The PDK used here is IHP SG13G2 with a modified .lib file: the timing, capacitance and power values were changed, while the .lef, .gds and wire RC files are unchanged. All results below are for the modified .lib, and differ from what the original PDK gives.

==> src/rtl/enemy_fire_arbiter.sv <==
// enemy_fire_arbiter: round-robin fire arbiter that hands the lowest free projectile slot to one ship per grant, then cools down.
// Define EFIRE_SHOTCNT_EN to add the saturating ShotCount output.
module enemy_fire_arbiter #(
    parameter int NM = 16,
    parameter int NPE = 4,
    parameter int COOLDOWN = 8
) (
    input  logic                  frame_clk,
    input  logic                  Reset,
    input  logic [NM-1:0]         FireReq,
    input  logic [NM-1:0]         ShipAlive,
    input  logic [NPE-1:0]        EProjEn,
    output logic [NPE-1:0]        EProjActvt,
    output logic [NM-1:0]         FireAck,
    output logic [$clog2(NM)-1:0] ShooterIdx,
    output logic                  Busy
`ifdef EFIRE_SHOTCNT_EN
    ,output logic [15:0]          ShotCount
`endif
);
    localparam int IW = $clog2(NM);
    localparam int SW = NPE > 1 ? $clog2(NPE) : 1;
    localparam int CW = $clog2(COOLDOWN + 2);
    localparam logic [1:0] S_IDLE = 2'd0, S_GRANT = 2'd1, S_COOL = 2'd2;
    logic [1:0]     state_q, state_d;
    logic [IW-1:0]  ptr_q, ptr_d, idx_q, idx_d, win, scan;
    logic [CW-1:0]  cnt_q, cnt_d;
    logic [NPE-1:0] actvt_q, actvt_d;
    logic [NM-1:0]  ack_q, ack_d, v;
    logic [SW-1:0]  slot;
    logic           grant;
    always_comb begin
        v = FireReq & ShipAlive;
        win = ptr_q;
        scan = ptr_q;
        // scan downward so the request closest to ptr is the last one written
        for (int k = NM - 1; k >= 0; k--) begin
            scan = IW'((int'(ptr_q) + k) % NM);
            if (v[scan]) win = scan;
        end
        slot = '0;
        for (int i = NPE - 1; i >= 0; i--) begin
            if (!EProjEn[i]) slot = SW'(i);
        end
        grant = state_q == S_IDLE && |v && !(&EProjEn);
        actvt_d = grant ? NPE'(1) << slot : '0;
        ack_d = grant ? NM'(1) << win : '0;
        idx_d = grant ? win : idx_q;
        ptr_d = grant ? (win == IW'(NM - 1) ? '0 : win + IW'(1)) : ptr_q;
        cnt_d = state_q == S_GRANT ? CW'(COOLDOWN > 0 ? COOLDOWN - 1 : 0) :
                (state_q == S_COOL && cnt_q != '0) ? cnt_q - CW'(1) : cnt_q;
        state_d = grant ? S_GRANT :
                  state_q == S_GRANT ? (COOLDOWN == 0 ? S_IDLE : S_COOL) :
                  state_q == S_COOL ? (cnt_q == '0 ? S_IDLE : S_COOL) : S_IDLE;
    end
    always_ff @(posedge frame_clk) begin
        if (Reset) begin
            state_q <= S_IDLE;
            ptr_q   <= '0;
            idx_q   <= '0;
            cnt_q   <= '0;
            actvt_q <= '0;
            ack_q   <= '0;
        end else begin
            state_q <= state_d;
            ptr_q   <= ptr_d;
            idx_q   <= idx_d;
            cnt_q   <= cnt_d;
            actvt_q <= actvt_d;
            ack_q   <= ack_d;
        end
    end
    assign EProjActvt = actvt_q;
    assign FireAck    = ack_q;
    assign ShooterIdx = idx_q;
    assign Busy       = state_q != S_IDLE;
`ifdef EFIRE_SHOTCNT_EN
    logic [15:0] shot_q, shot_d;
    always_comb begin
        shot_d = (grant && shot_q != 16'hFFFF) ? shot_q + 16'd1 : shot_q;
    end
    always_ff @(posedge frame_clk) begin
        shot_q <= Reset ? 16'd0 : shot_d;
    end
    assign ShotCount = shot_q;
`endif
endmodule

==> config.mk <==
export PLATFORM = ihp-sg13g2
export DESIGN_NAME = enemy_fire_arbiter
export DESIGN_NICKNAME = d
export VERILOG_FILES = /design/src/rtl/enemy_fire_arbiter.sv
export SDC_FILE = /design/constraint.sdc
export NUM_CORES = 1
export LEC_CHECK = 0
export BUFFER_PORTS_ARGS = -buffer_cell sg13g2_buf_4
export CAP_MARGIN = 20
export CORE_MARGIN = 20
export CORE_UTILIZATION = 40
export DETAILED_ROUTE_END_ITERATION = 8
export GPL_TIMING_DRIVEN = 0
export LIB_FILES = /design/modified/sg13g2_stdcell_typ_1p20V_25C.lib
export PLACE_DENSITY_LB_ADDON = 0.05
export SLEW_MARGIN = 30
export SYNTH_ARGS = -nofsm -noshare
export SYNTH_HDL_FRONTEND = slang
export SYNTH_SLANG_ARGS = --single-unit
==> constraint.sdc <==
create_clock -name frame_clk -period 2.7 [get_ports frame_clk]
set_clock_uncertainty 0.1 [all_clocks]
set_input_delay 0.135 -clock frame_clk [delete_from_list [all_inputs] [get_ports frame_clk]]
set_output_delay 0.135 -clock frame_clk [all_outputs]
set_load 0.01 [all_outputs]
==> ihp-sg13g2_excerpts/config.mk <==
# Some lines of ihp-sg13g2/config.mk
# The design's config.mk overrides what is set with ?=.
export DONT_USE_CELLS += \
sg13g2_lgcp_1 \
sg13g2_sighold \
sg13g2_slgcp_1 \
sg13g2_dfrbp_2
export CORE_MARGIN ?= 17.5
export PLACE_DENSITY ?= 0.65
export MIN_ROUTING_LAYER    ?= Metal2
export MAX_ROUTING_LAYER    ?= Metal5
==> ihp-sg13g2_excerpts/tech.lef <==
# Some lines of ihp-sg13g2/lef/sg13g2_tech.lef
LAYER Metal2
  TYPE ROUTING ;
  DIRECTION VERTICAL ;
  PITCH 0.48 ;
  WIDTH 0.20 ;
END Metal2
LAYER Metal3
  TYPE ROUTING ;
  DIRECTION HORIZONTAL ;
  PITCH 0.42 ;
  WIDTH 0.20 ;
END Metal3
LAYER Metal4
  TYPE ROUTING ;
  DIRECTION VERTICAL ;
  PITCH 0.48 ;
  WIDTH 0.20 ;
END Metal4
LAYER Metal5
  TYPE ROUTING ;
  DIRECTION HORIZONTAL ;
  PITCH 0.42 ;
  WIDTH 0.20 ;
END Metal5
# Some lines of ihp-sg13g2/lef/sg13g2_stdcell.lef
SITE CoreSite
  CLASS CORE ;
  SIZE 0.48 BY 3.78 ;
END CoreSite
==> ihp-sg13g2_excerpts/setRC.tcl <==
# Some lines of ihp-sg13g2/setRC.tcl
# Resistance in kohm and capacitance in pF, per um of wire. Final timing uses extracted values instead.
set_layer_rc -layer Metal2 -resistance 2.53519E-03 -capacitance 1.69121E-04
set_layer_rc -layer Metal3 -resistance 1.54329E-03 -capacitance 1.82832E-04
set_layer_rc -layer Metal4 -resistance 6.31424E-04 -capacitance 1.66454E-04
set_layer_rc -layer Metal5 -resistance 6.84051E-04 -capacitance 8.57431E-05
set_wire_rc -signal -resistance 2.07259E-03 -capacitance 1.73072E-04
set_wire_rc -clock -resistance 2.48603E-03 -capacitance 1.44812E-04
==> ihp-sg13g2_excerpts/modified/cells.lib <==
/* Modified .lib (not the original IHP SG13G2 values) */
/* An excerpt, not the whole library; the values are the modified ones that the flow read. It holds,
   for a selection of cell families, the type with the most instances after synthesis. Some cells of
   the worst setup path after layout are included. Delay tables are given for some arcs of that
   path, cut to the rows and columns near its slews and loads. Where several tables fit an arc's
   edges, the slowest sets its delay; tables that set no delay on this path are left out. The other
   tables are samples, cut to their first index points. Everything else is left out. */
/* /design/modified/sg13g2_stdcell_typ_1p20V_25C.lib (modified) */
library (sg13g2_stdcell_typ_1p20V_25C) {
  delay_model : table_lookup;
  capacitive_load_unit (1,pf);
  leakage_power_unit : "1pW";
  time_unit : "1ns";
  voltage_unit : "1V";
  input_threshold_pct_fall : 50;
  input_threshold_pct_rise : 50;
  nom_voltage : 1.2;
  output_threshold_pct_fall : 50;
  output_threshold_pct_rise : 50;
  slew_lower_threshold_pct_fall : 20;
  slew_lower_threshold_pct_rise : 20;
  slew_upper_threshold_pct_fall : 80;
  slew_upper_threshold_pct_rise : 80;
  power_lut_template (POWER_7x7ds1) {
    variable_1 : input_transition_time;
    variable_2 : total_output_net_capacitance;
  }
  lu_table_template (TIMING_DELAY_7x7ds1) {
    variable_1 : input_net_transition;
    variable_2 : total_output_net_capacitance;
  }
  power_lut_template (passive_POWER_7x1ds1) {
    variable_1 : input_transition_time;
  }
  cell (sg13g2_a21oi_1) {
    area : 9.072;
    cell_leakage_power : 149.965;
    pin (Y) {
      direction : "output";
      function : "!((A1*A2)+B1)";
      timing () {
        related_pin : "B1";
        timing_sense : negative_unate;
        timing_type : combinational;
        when : "(A1 * !A2)";
        cell_rise (TIMING_DELAY_7x7ds1) {
          index_1 ("0.0186, 0.0966");
          index_2 ("0.001, 0.0234");
          values ( \
            "0.0429242, 0.172546", \
            "0.06933, 0.206725" \
          );
        }
      }
    }
    pin (A1) {
      direction : "input";
      capacitance : 0.00301392;
    }
    pin (A2) {
      direction : "input";
      capacitance : 0.00304949;
    }
    pin (B1) {
      direction : "input";
      capacitance : 0.00287829;
    }
  }
  cell (sg13g2_and2_1) {
    area : 9.072;
    cell_leakage_power : 191.278;
    pin (X) {
      direction : "output";
      function : "(A*B)";
      timing () {
        related_pin : "A";
        timing_sense : positive_unate;
        timing_type : combinational;
        cell_rise (TIMING_DELAY_7x7ds1) {
          index_1 ("0.0186, 0.0966, 0.174");
          index_2 ("0.001, 0.0234");
          values ( \
            "0.0563529, 0.11482", \
            "0.0837141, 0.143008", \
            "0.101669, 0.161666" \
          );
        }
      }
    }
    pin (A) {
      direction : "input";
      capacitance : 0.00287309;
    }
    pin (B) {
      direction : "input";
      capacitance : 0.00286582;
    }
  }
  cell (sg13g2_buf_4) {
    area : 14.5152;
    pin (X) {
      direction : "output";
      function : "A";
      timing () {
        related_pin : "A";
        timing_sense : positive_unate;
        timing_type : combinational;
        cell_rise (TIMING_DELAY_7x7ds1) {
          index_1 ("0.0186, 0.0966, 0.174");
          index_2 ("0.001, 0.0936");
          values ( \
            "0.0701541, 0.145007", \
            "0.111436, 0.18746", \
            "0.140648, 0.219121" \
          );
        }
      }
    }
    pin (A) {
      direction : "input";
      capacitance : 0.00370215;
    }
  }
  cell (sg13g2_buf_8) {
    area : 23.5872;
    cell_leakage_power : 879.716;
    pin (X) {
      direction : "output";
      function : "A";
      internal_power () {
        related_pin : "A";
        rise_power (POWER_7x7ds1) {
          index_1 ("0.0186, 0.0966");
          index_2 ("0.001, 0.1872, 0.312");
          values ( \
            "0.0284176, 0.0316677, 0.0318321", \
            "0.0278578, 0.0301068, 0.0308844" \
          );
        }
      }
    }
    pin (A) {
      direction : "input";
      capacitance : 0.00856578;
    }
  }
  cell (sg13g2_dfrbpq_1) {
    area : 48.9888;
    cell_leakage_power : 469.675;
    pin (Q) {
      direction : "output";
      function : "IQ";
    }
    pin (CLK) {
      direction : "input";
      capacitance : 0.00362828;
      internal_power () {
        rise_power (passive_POWER_7x1ds1) {
          index_1 ("0.0186, 0.0966, 0.174");
          values ( \
            "0.00850604, 0.00820859, 0.00822891" \
          );
        }
      }
    }
    pin (D) {
      direction : "input";
      capacitance : 0.0018597;
    }
    pin (RESET_B) {
      direction : "input";
      capacitance : 0.00666352;
    }
    ff (IQ,IQN) {
      clear : "RESET_B'";
      clocked_on : "CLK";
      next_state : "D";
    }
  }
  cell (sg13g2_dfrbpq_2) {
    area : 50.8032;
    pin (Q) {
      direction : "output";
      function : "IQ";
      timing () {
        related_pin : "CLK";
        timing_sense : non_unate;
        timing_type : rising_edge;
        cell_rise (TIMING_DELAY_7x7ds1) {
          index_1 ("0.0186, 0.0966");
          index_2 ("0.001, 0.0468, 0.078");
          values ( \
            "0.185902, 0.265562, 0.313912", \
            "0.227581, 0.307231, 0.355545" \
          );
        }
      }
    }
    pin (CLK) {
      direction : "input";
      capacitance : 0.00364057;
    }
    pin (D) {
      direction : "input";
      capacitance : 0.0018645;
    }
    pin (RESET_B) {
      direction : "input";
      capacitance : 0.00672124;
    }
    ff (IQ,IQN) {
      clear : "RESET_B'";
      clocked_on : "CLK";
      next_state : "D";
    }
  }
  cell (sg13g2_inv_1) {
    area : 5.4432;
    cell_leakage_power : 95.1348;
    pin (Y) {
      direction : "output";
      function : "!(A)";
      timing () {
        related_pin : "A";
        timing_sense : negative_unate;
        timing_type : combinational;
        cell_rise (TIMING_DELAY_7x7ds1) {
          index_1 ("0.0186, 0.0966, 0.174");
          index_2 ("0.001, 0.0234");
          values ( \
            "0.0166574, 0.0687665", \
            "0.0322651, 0.103177", \
            "0.040062, 0.130434" \
          );
        }
      }
    }
    pin (A) {
      direction : "input";
      capacitance : 0.00263805;
    }
  }
  cell (sg13g2_mux2_1) {
    area : 18.144;
    cell_leakage_power : 436.02;
    pin (X) {
      direction : "output";
      function : "(!S*A0)+(S*A1)";
      timing () {
        related_pin : "S";
        timing_sense : negative_unate;
        timing_type : combinational;
        when : "(A0 * !A1)";
        cell_fall (TIMING_DELAY_7x7ds1) {
          index_1 ("0.0186, 0.0966, 0.174, 0.3294, 0.6408");
          index_2 ("0.001, 0.0234, 0.039");
          values ( \
            "0.142765, 0.210825, 0.248035", \
            "0.177152, 0.245137, 0.282473", \
            "0.199064, 0.266928, 0.304418", \
            "0.230495, 0.298456, 0.335843", \
            "0.27647, 0.344455, 0.381939" \
          );
        }
      }
      internal_power () {
        related_pin : "S";
        rise_power (POWER_7x7ds1) {
          index_1 ("0.0186, 0.0966, 0.174");
          index_2 ("0.001, 0.0234");
          values ( \
            "0.0087137, 0.00907908", \
            "0.00862601, 0.00897286", \
            "0.00859606, 0.00887494" \
          );
        }
      }
    }
    pin (A0) {
      direction : "input";
      capacitance : 0.00305861;
    }
    pin (A1) {
      direction : "input";
      capacitance : 0.00317307;
    }
    pin (S) {
      direction : "input";
      capacitance : 0.00555534;
    }
  }
  cell (sg13g2_nand2_1) {
    area : 7.2576;
    cell_leakage_power : 80.4331;
    pin (Y) {
      direction : "output";
      function : "!(A*B)";
    }
    pin (A) {
      direction : "input";
      capacitance : 0.00375171;
    }
    pin (B) {
      direction : "input";
      capacitance : 0.00387156;
    }
  }
  cell (sg13g2_nand4_1) {
    area : 10.8864;
    pin (Y) {
      direction : "output";
      function : "!(A*B*C*D)";
      timing () {
        related_pin : "A";
        timing_sense : negative_unate;
        timing_type : combinational;
        cell_fall (TIMING_DELAY_7x7ds1) {
          index_1 ("0.174, 0.3294, 0.6408");
          index_2 ("0.001, 0.0234, 0.039");
          values ( \
            "0.0661069, 0.196784, 0.277214", \
            "0.0832423, 0.235836, 0.320267", \
            "0.108347, 0.297938, 0.395047" \
          );
        }
      }
    }
    pin (A) {
      direction : "input";
      capacitance : 0.00373234;
    }
    pin (B) {
      direction : "input";
      capacitance : 0.00391344;
    }
    pin (C) {
      direction : "input";
      capacitance : 0.00393779;
    }
    pin (D) {
      direction : "input";
      capacitance : 0.00389914;
    }
  }
  cell (sg13g2_nor2_1) {
    area : 7.2576;
    cell_leakage_power : 99.5082;
    pin (Y) {
      direction : "output";
      function : "!(A+B)";
      timing () {
        related_pin : "A";
        timing_sense : negative_unate;
        timing_type : combinational;
        cell_rise (TIMING_DELAY_7x7ds1) {
          index_1 ("0.0186, 0.0966, 0.174");
          index_2 ("0.001, 0.0234, 0.039");
          values ( \
            "0.0302025, 0.1245, 0.189141", \
            "0.0472396, 0.146909, 0.211767", \
            "0.056497, 0.166461, 0.232147" \
          );
        }
      }
    }
    pin (A) {
      direction : "input";
      capacitance : 0.00383126;
    }
    pin (B) {
      direction : "input";
      capacitance : 0.00367802;
    }
  }
  cell (sg13g2_o21ai_1) {
    area : 9.072;
    cell_leakage_power : 116.509;
    pin (Y) {
      direction : "output";
      function : "!((A1+A2)*B1)";
      timing () {
        related_pin : "A1";
        timing_sense : negative_unate;
        timing_type : combinational;
        cell_fall (TIMING_DELAY_7x7ds1) {
          index_1 ("0.0186, 0.0966");
          index_2 ("0.001, 0.0234, 0.039");
          values ( \
            "0.0495867, 0.151281, 0.220523", \
            "0.0783371, 0.188914, 0.258656" \
          );
        }
      }
    }
    pin (A1) {
      direction : "input";
      capacitance : 0.00323669;
    }
    pin (A2) {
      direction : "input";
      capacitance : 0.00320698;
    }
    pin (B1) {
      direction : "input";
      capacitance : 0.00308124;
    }
  }
  cell (sg13g2_or2_1) {
    area : 9.072;
    cell_leakage_power : 110.299;
    pin (X) {
      direction : "output";
      function : "(A+B)";
      timing () {
        related_pin : "A";
        timing_sense : positive_unate;
        timing_type : combinational;
        cell_rise (TIMING_DELAY_7x7ds1) {
          index_1 ("0.0186, 0.0966");
          index_2 ("0.001, 0.0234, 0.039");
          values ( \
            "0.043966, 0.095426, 0.129304", \
            "0.0729537, 0.124822, 0.158741" \
          );
        }
      }
    }
    pin (A) {
      direction : "input";
      capacitance : 0.00239469;
    }
    pin (B) {
      direction : "input";
      capacitance : 0.00222821;
    }
  }
  cell (sg13g2_tiehi) {
    area : 7.2576;
    cell_leakage_power : 76.6473;
    pin (L_HI) {
      direction : "output";
      function : "1";
    }
  }
  cell (sg13g2_xnor2_1) {
    area : 14.5152;
    cell_leakage_power : 319.418;
    pin (Y) {
      direction : "output";
      function : "!(A^B)";
      timing () {
        related_pin : "A";
        timing_sense : non_unate;
        timing_type : combinational;
        cell_fall (TIMING_DELAY_7x7ds1) {
          index_1 ("0.0186, 0.0966, 0.174");
          index_2 ("0.001, 0.0234, 0.039");
          values ( \
            "0.035849, 0.106342, 0.154193", \
            "0.0570958, 0.133594, 0.181885", \
            "0.0709969, 0.157181, 0.207366" \
          );
        }
      }
    }
    pin (A) {
      direction : "input";
      capacitance : 0.00775807;
    }
    pin (B) {
      direction : "input";
      capacitance : 0.00702187;
    }
  }
}
The following results are with the modified .lib, not the original.
# Cells and area after synthesis, for the excerpt's cell types
[synth_cells_by_type]
columns = ["cell_type", "count", "total_area_um2"]
rows = [
  ["mux2_1", 60, 1088.6],
  ["nand2_1", 52, 377.4],
  ["and2_1", 51, 462.7],
  ["nor2_1", 46, 333.8],
  ["dfrbpq_1", 34, 1665.6],
  ["a21oi_1", 30, 272.2],
  ["o21ai_1", 28, 254.0],
  ["buf_8", 21, 495.3],
  ["nand4_1", 16, 174.2],
  ["inv_1", 16, 87.1],
  ["xnor2_1", 13, 188.7],
  ["buf_4", 10, 145.2],
  ["or2_1", 6, 54.4],
  ["tiehi", 1, 7.3],
  ["types not in the excerpt (27)", 263, 4088.9],
  ["all cells", 647, 9695.4],
]

# Slew, load and delay along the final worst setup path
# Extracted parasitics: loads include the wires, and delays are computed at the effective capacitance, not at the whole load.
[layout_launch]
kind = "register to register"
launch_clock_arrival_ns = 0.1659
[layout_path_arcs]
columns = ["cell_type", "arc", "edges", "input_wire_delay_ns", "input_transition_ns", "fanout", "load_pF", "arc_delay_ns", "t_out_ns"]
rows = [
  ["dfrbpq_2", "CLK -> Q", "rise -> rise", 0.0000, 0.0274, 3, 0.0183, 0.2206, 0.3865],
  ["buf_8", "A -> X", "rise -> rise", 0.0002, 0.0552, 3, 0.0220, 0.0810, 0.4677],
  ["buf_4", "A -> X", "rise -> rise", 0.0003, 0.0254, 8, 0.0584, 0.1191, 0.5871],
  ["buf_4", "A -> X", "rise -> rise", 0.0012, 0.0720, 3, 0.0113, 0.1068, 0.6952],
  ["buf_2", "A -> X", "rise -> rise", 0.0000, 0.0304, 8, 0.0552, 0.1418, 0.8370],
  ["mux2_1", "S -> X", "rise -> fall", 0.0007, 0.1178, 1, 0.0090, 0.2074, 1.0451],
  ["a221oi_1", "A1 -> Y", "fall -> rise", 0.0001, 0.0583, 2, 0.0140, 0.2311, 1.2764],
  ["nand4_1", "A -> Y", "rise -> fall", 0.0003, 0.2264, 1, 0.0199, 0.1883, 1.4649],
  ["buf_4", "A -> X", "fall -> fall", 0.0005, 0.1744, 5, 0.0220, 0.1383, 1.6038],
  ["a21oi_1", "B1 -> Y", "fall -> rise", 0.0003, 0.0360, 1, 0.0050, 0.0720, 1.6761],
  ["o21ai_1", "A1 -> Y", "rise -> fall", 0.0000, 0.0685, 1, 0.0076, 0.0997, 1.7758],
  ["a221oi_1", "B2 -> Y", "fall -> rise", 0.0001, 0.0703, 1, 0.0100, 0.2005, 1.9765],
  ["buf_2", "A -> X", "rise -> rise", 0.0002, 0.1814, 2, 0.0162, 0.1421, 2.1188],
  ["xnor2_1", "A -> Y", "rise -> fall", 0.0002, 0.0482, 4, 0.0180, 0.0990, 2.2180],
  ["a21oi_2", "B1 -> Y", "fall -> rise", 0.0001, 0.0895, 6, 0.0378, 0.1748, 2.3929],
  ["mux2_1", "S -> X", "rise -> fall", 0.0005, 0.1811, 1, 0.0054, 0.2138, 2.6071],
  ["nand2_1", "A -> Y", "fall -> rise", 0.0000, 0.0439, 1, 0.0027, 0.0228, 2.6299],
]
[layout_capture]
arrival_ns = 2.6299
t_required_ns = 2.6427
path_slack_ns = 0.0128

The following results are with the modified .lib, not the original.
==> results.json <==
{
  "synthCells": 647,
  "yosysMostFrequentCell": "mux2_1",
  "firstDrtPassIters": 4,
  "cp_data_arrival_time_ps": 2630,
  "p_per_area_mw_per_mm2": 418,
  "yosysWarningCount": 1,
  "hold_start": "EProjEn[0]",
  "pin_count": 63,
  "grt_max_degree": 9,
  "status": "complete, no violations",
  "worstSkewPairLatency_ps": 170,
  "cts_root_buf": "buf_8",
  "area_delta_synth_final_pct": 24.6,
  "grt.overflow.total": 0,
  "fin_util_pct": 51.4,
  "ys_ff_latch": 34,
  "min_to": "EProjActvt[0]",
  "vias": 6151,
  "cts_buffers": 9,
  "dr.first_iter.drc_count": 499,
  "dieArea_mm2": 0.0383,
  "min_path_type": "primary input to register",
  "hold_depth": 2,
  "ys_top_cells_by_area": "dfrbpq_1, mux4_1, mux2_1, buf_8, and2_1",
  "clk_pin_slew_ps": 30,
  "maxSlewHeadroom_pct": 85.7,
  "cts.sinks": 34,
  "die_h_um": 196,
  "worst_pin_slew_ps": 358,
  "path_class": "register to register",
  "placeableCoreArea_mm2": 0.0235,
  "rr_worst_depth": 16,
  "place_congestion": 0.583,
  "cts_tree": "built",
  "hold_viol": 0,
  "synth_commonest_cells": "mux2_1, nand2_1, and2_1",
  "track_usage_pct": 10.9,
  "grt_first_pass_wirelength_mm": 46.5,
  "finalSetupViolCount": 0,
  "place_inst": 781,
  "antenna_found_initial": 0,
  "n_antenna_cell": 0,
  "vias_per_cell": 7.33,
  "ant_nets": 0,
  "synthFlopType": "dfrbpq_1",
  "grt_pass1_vias": 5877,
  "nWellTaps": 0,
  "cts_max_level": 3,
  "rows": 40,
  "ir_worst_vdd_v": 0.00756,
  "cpMostUsedCell": "buf_4",
  "synth_area_mm2": 0.00970,
  "dp_hpwl_mm": 26.6,
  "stdcell_area_mm2": 0.0121,
  "period_share_pct": 99.5,
  "start_util_pct": 41.2,
  "crit_path_top_delay_cell": "a221oi_1",
  "cp_max_fo": 8,
  "cpPeakStageDelay_ps": 230,
  "drive_gt1_share_pct": 23.4,
  "yosys.area.top_type_share_pct": 17.2,
  "required_ps": 2640,
  "start_kind": "register",
  "fin_crit_ps": 2690,
  "cts_buffer_depth": 2,
  "wire_per_inst_um": 38.6,
  "avgSynthCellArea_um2": 15.0,
  "crit_path_cell_trace": "buf_8, buf_4, buf_4, buf_2, mux2_1, a221oi_1, nand4_1, buf_4, a21oi_1, o21ai_1, a221oi_1, buf_2, xnor2_1, a21oi_2, mux2_1, nand2_1",
  "ys_seq_area_share_pct": 17.2,
  "wirelength_mm": 32.4,
  "ff2ff_setup_slack_ps": 10,
  "synth_cell_type_count": 41,
  "synth_top_area_cell": "dfrbpq_1",
  "drv_slew": 0,
  "worstReg2RegEnd": "ptr_q[3]",
  "drv_cap": 0,
  "p_leak_nw": 1050,
  "io_buffers": 60,
  "nets": 873,
  "placed_cell_area_mm2": 0.0111,
  "r2r-start": "ptr_q[0]",
  "die_w_um": 196,
  "fmax_mhz": 372,
  "drc_errors": 0,
  "drv_fanout": 0,
  "critPathCaptureType": "register",
  "fin_cells": 839
}
## registers in the layout (all words and copies together) (netlist names)
register and flops:
cnt_q 4, ShooterIdx 4, EProjActvt 4, state_q 2
FireAck 16, ptr_q 4
## placed cells by master (no fill, tap or decap), types with 3 or more instances in the layout
cell           instances
a21o_1                12
a21oi_1               28
a21oi_2                3
a221oi_1              27
a22oi_1               19
and2_1                50
and2_2                 3
and3_1                 7
and4_1                 6
buf_1                 56
buf_16                 3
buf_2                 32
buf_4                 96
buf_8                 37
dfrbpq_1              33
dlygate4sd3_1          3
inv_1                 16
mux2_1                60
mux2_2                 7
mux4_1                39
nand2_1               51
nand2b_1               8
nand3_1               25
nand3b_1              10
nand4_1               16
nor2_1                45
nor2b_1               13
nor3_1                21
nor4_1                 8
o21ai_1               28
or2_1                  6
or3_1                  4
or4_1                  3
tiehi                 34
xnor2_1               13
## metrics by stage
step	TNS (ps)	setup WS, ps	hold WS (ps)	total power (W)
finish	0	12.7	29.7	0.00505
global route	-64.0	-26.7	23.1	0.00532
CTS	0	2.15	23.0	0.00481
detailed placement	-17930	-928	172	0.00424
global placement	0	31.8	172	0.00410
floorplan	0	565	89.1	0.00321
## worst max-delay path by stage
stage	start	endpoint	slack, ps
final	ptr_q[0]	ptr_q[3]	10
after detailed placement	ptr_q[0]	ptr_q[3]	-930
after global routing	ptr_q[2]	ptr_q[3]	-30
after floorplan	ptr_q[0]	ptr_q[3]	570
after CTS	ptr_q[0]	ptr_q[3]	2
after global placement	ptr_q[0]	ptr_q[2]	30
## logic make-up after synthesis
kind of cell              share of synthesized area [%]
and+or+nand+nor                                    27.0
AOI/OAI and AO/OA                                  13.3
muxes                                              28.0
buffers and inverters                              12.1
DFF                                                17.2
xor gates and xnor gates                           2.25
other                                            0.0749
## routing by layer
metal   global-route usage (%)  wire, um  vias up
Metal1                       -         -     2803
Metal2                    24.7     14200     2884
Metal3                    19.1     15100      419
Metal4                   0.265      2630       45
Metal5                       0       506        -
## report_power, final
part           total, W  internal, W  switching, W
logic           0.00396      0.00169       0.00227
registers      0.000677     0.000646     0.0000314
clock network  0.000414     0.000250      0.000163
total           0.00505      0.00259       0.00246
## area by class of cell
class                   instances  area, um2
clock buffers                  15        299
inverters                      19        116
fillers                      1412      11400
plain buffers                  66       1060
multi-input cells             525       6900
repair buffers                146       1790
tie cells                      34        247
flip-flops and latches         34       1670
## worst max-delay path, delay by kind of cell, from the launching register on
| kind | cells | cell delay (ps) |
|---|---|---|
| AND/OR/NAND/NOR | 2 | 210 |
| multiplexers | 2 | 420 |
| XOR/XNOR | 1 | 100 |
| flip-flops | 1 | 220 |
| AO/OA/AOI/OAI | 5 | 770 |
| buffers and inverters | 6 | 730 |
## repair_timing
item	in CTS	in global routing
setup endpoints to repair	24	21
hold endpoints to repair	3	0
hold buffers	3	0
gates resized for setup	44	34
pin swaps	13	13
setup buffers	20	22
Note: power is estimated with default switching activity, not from simulation.
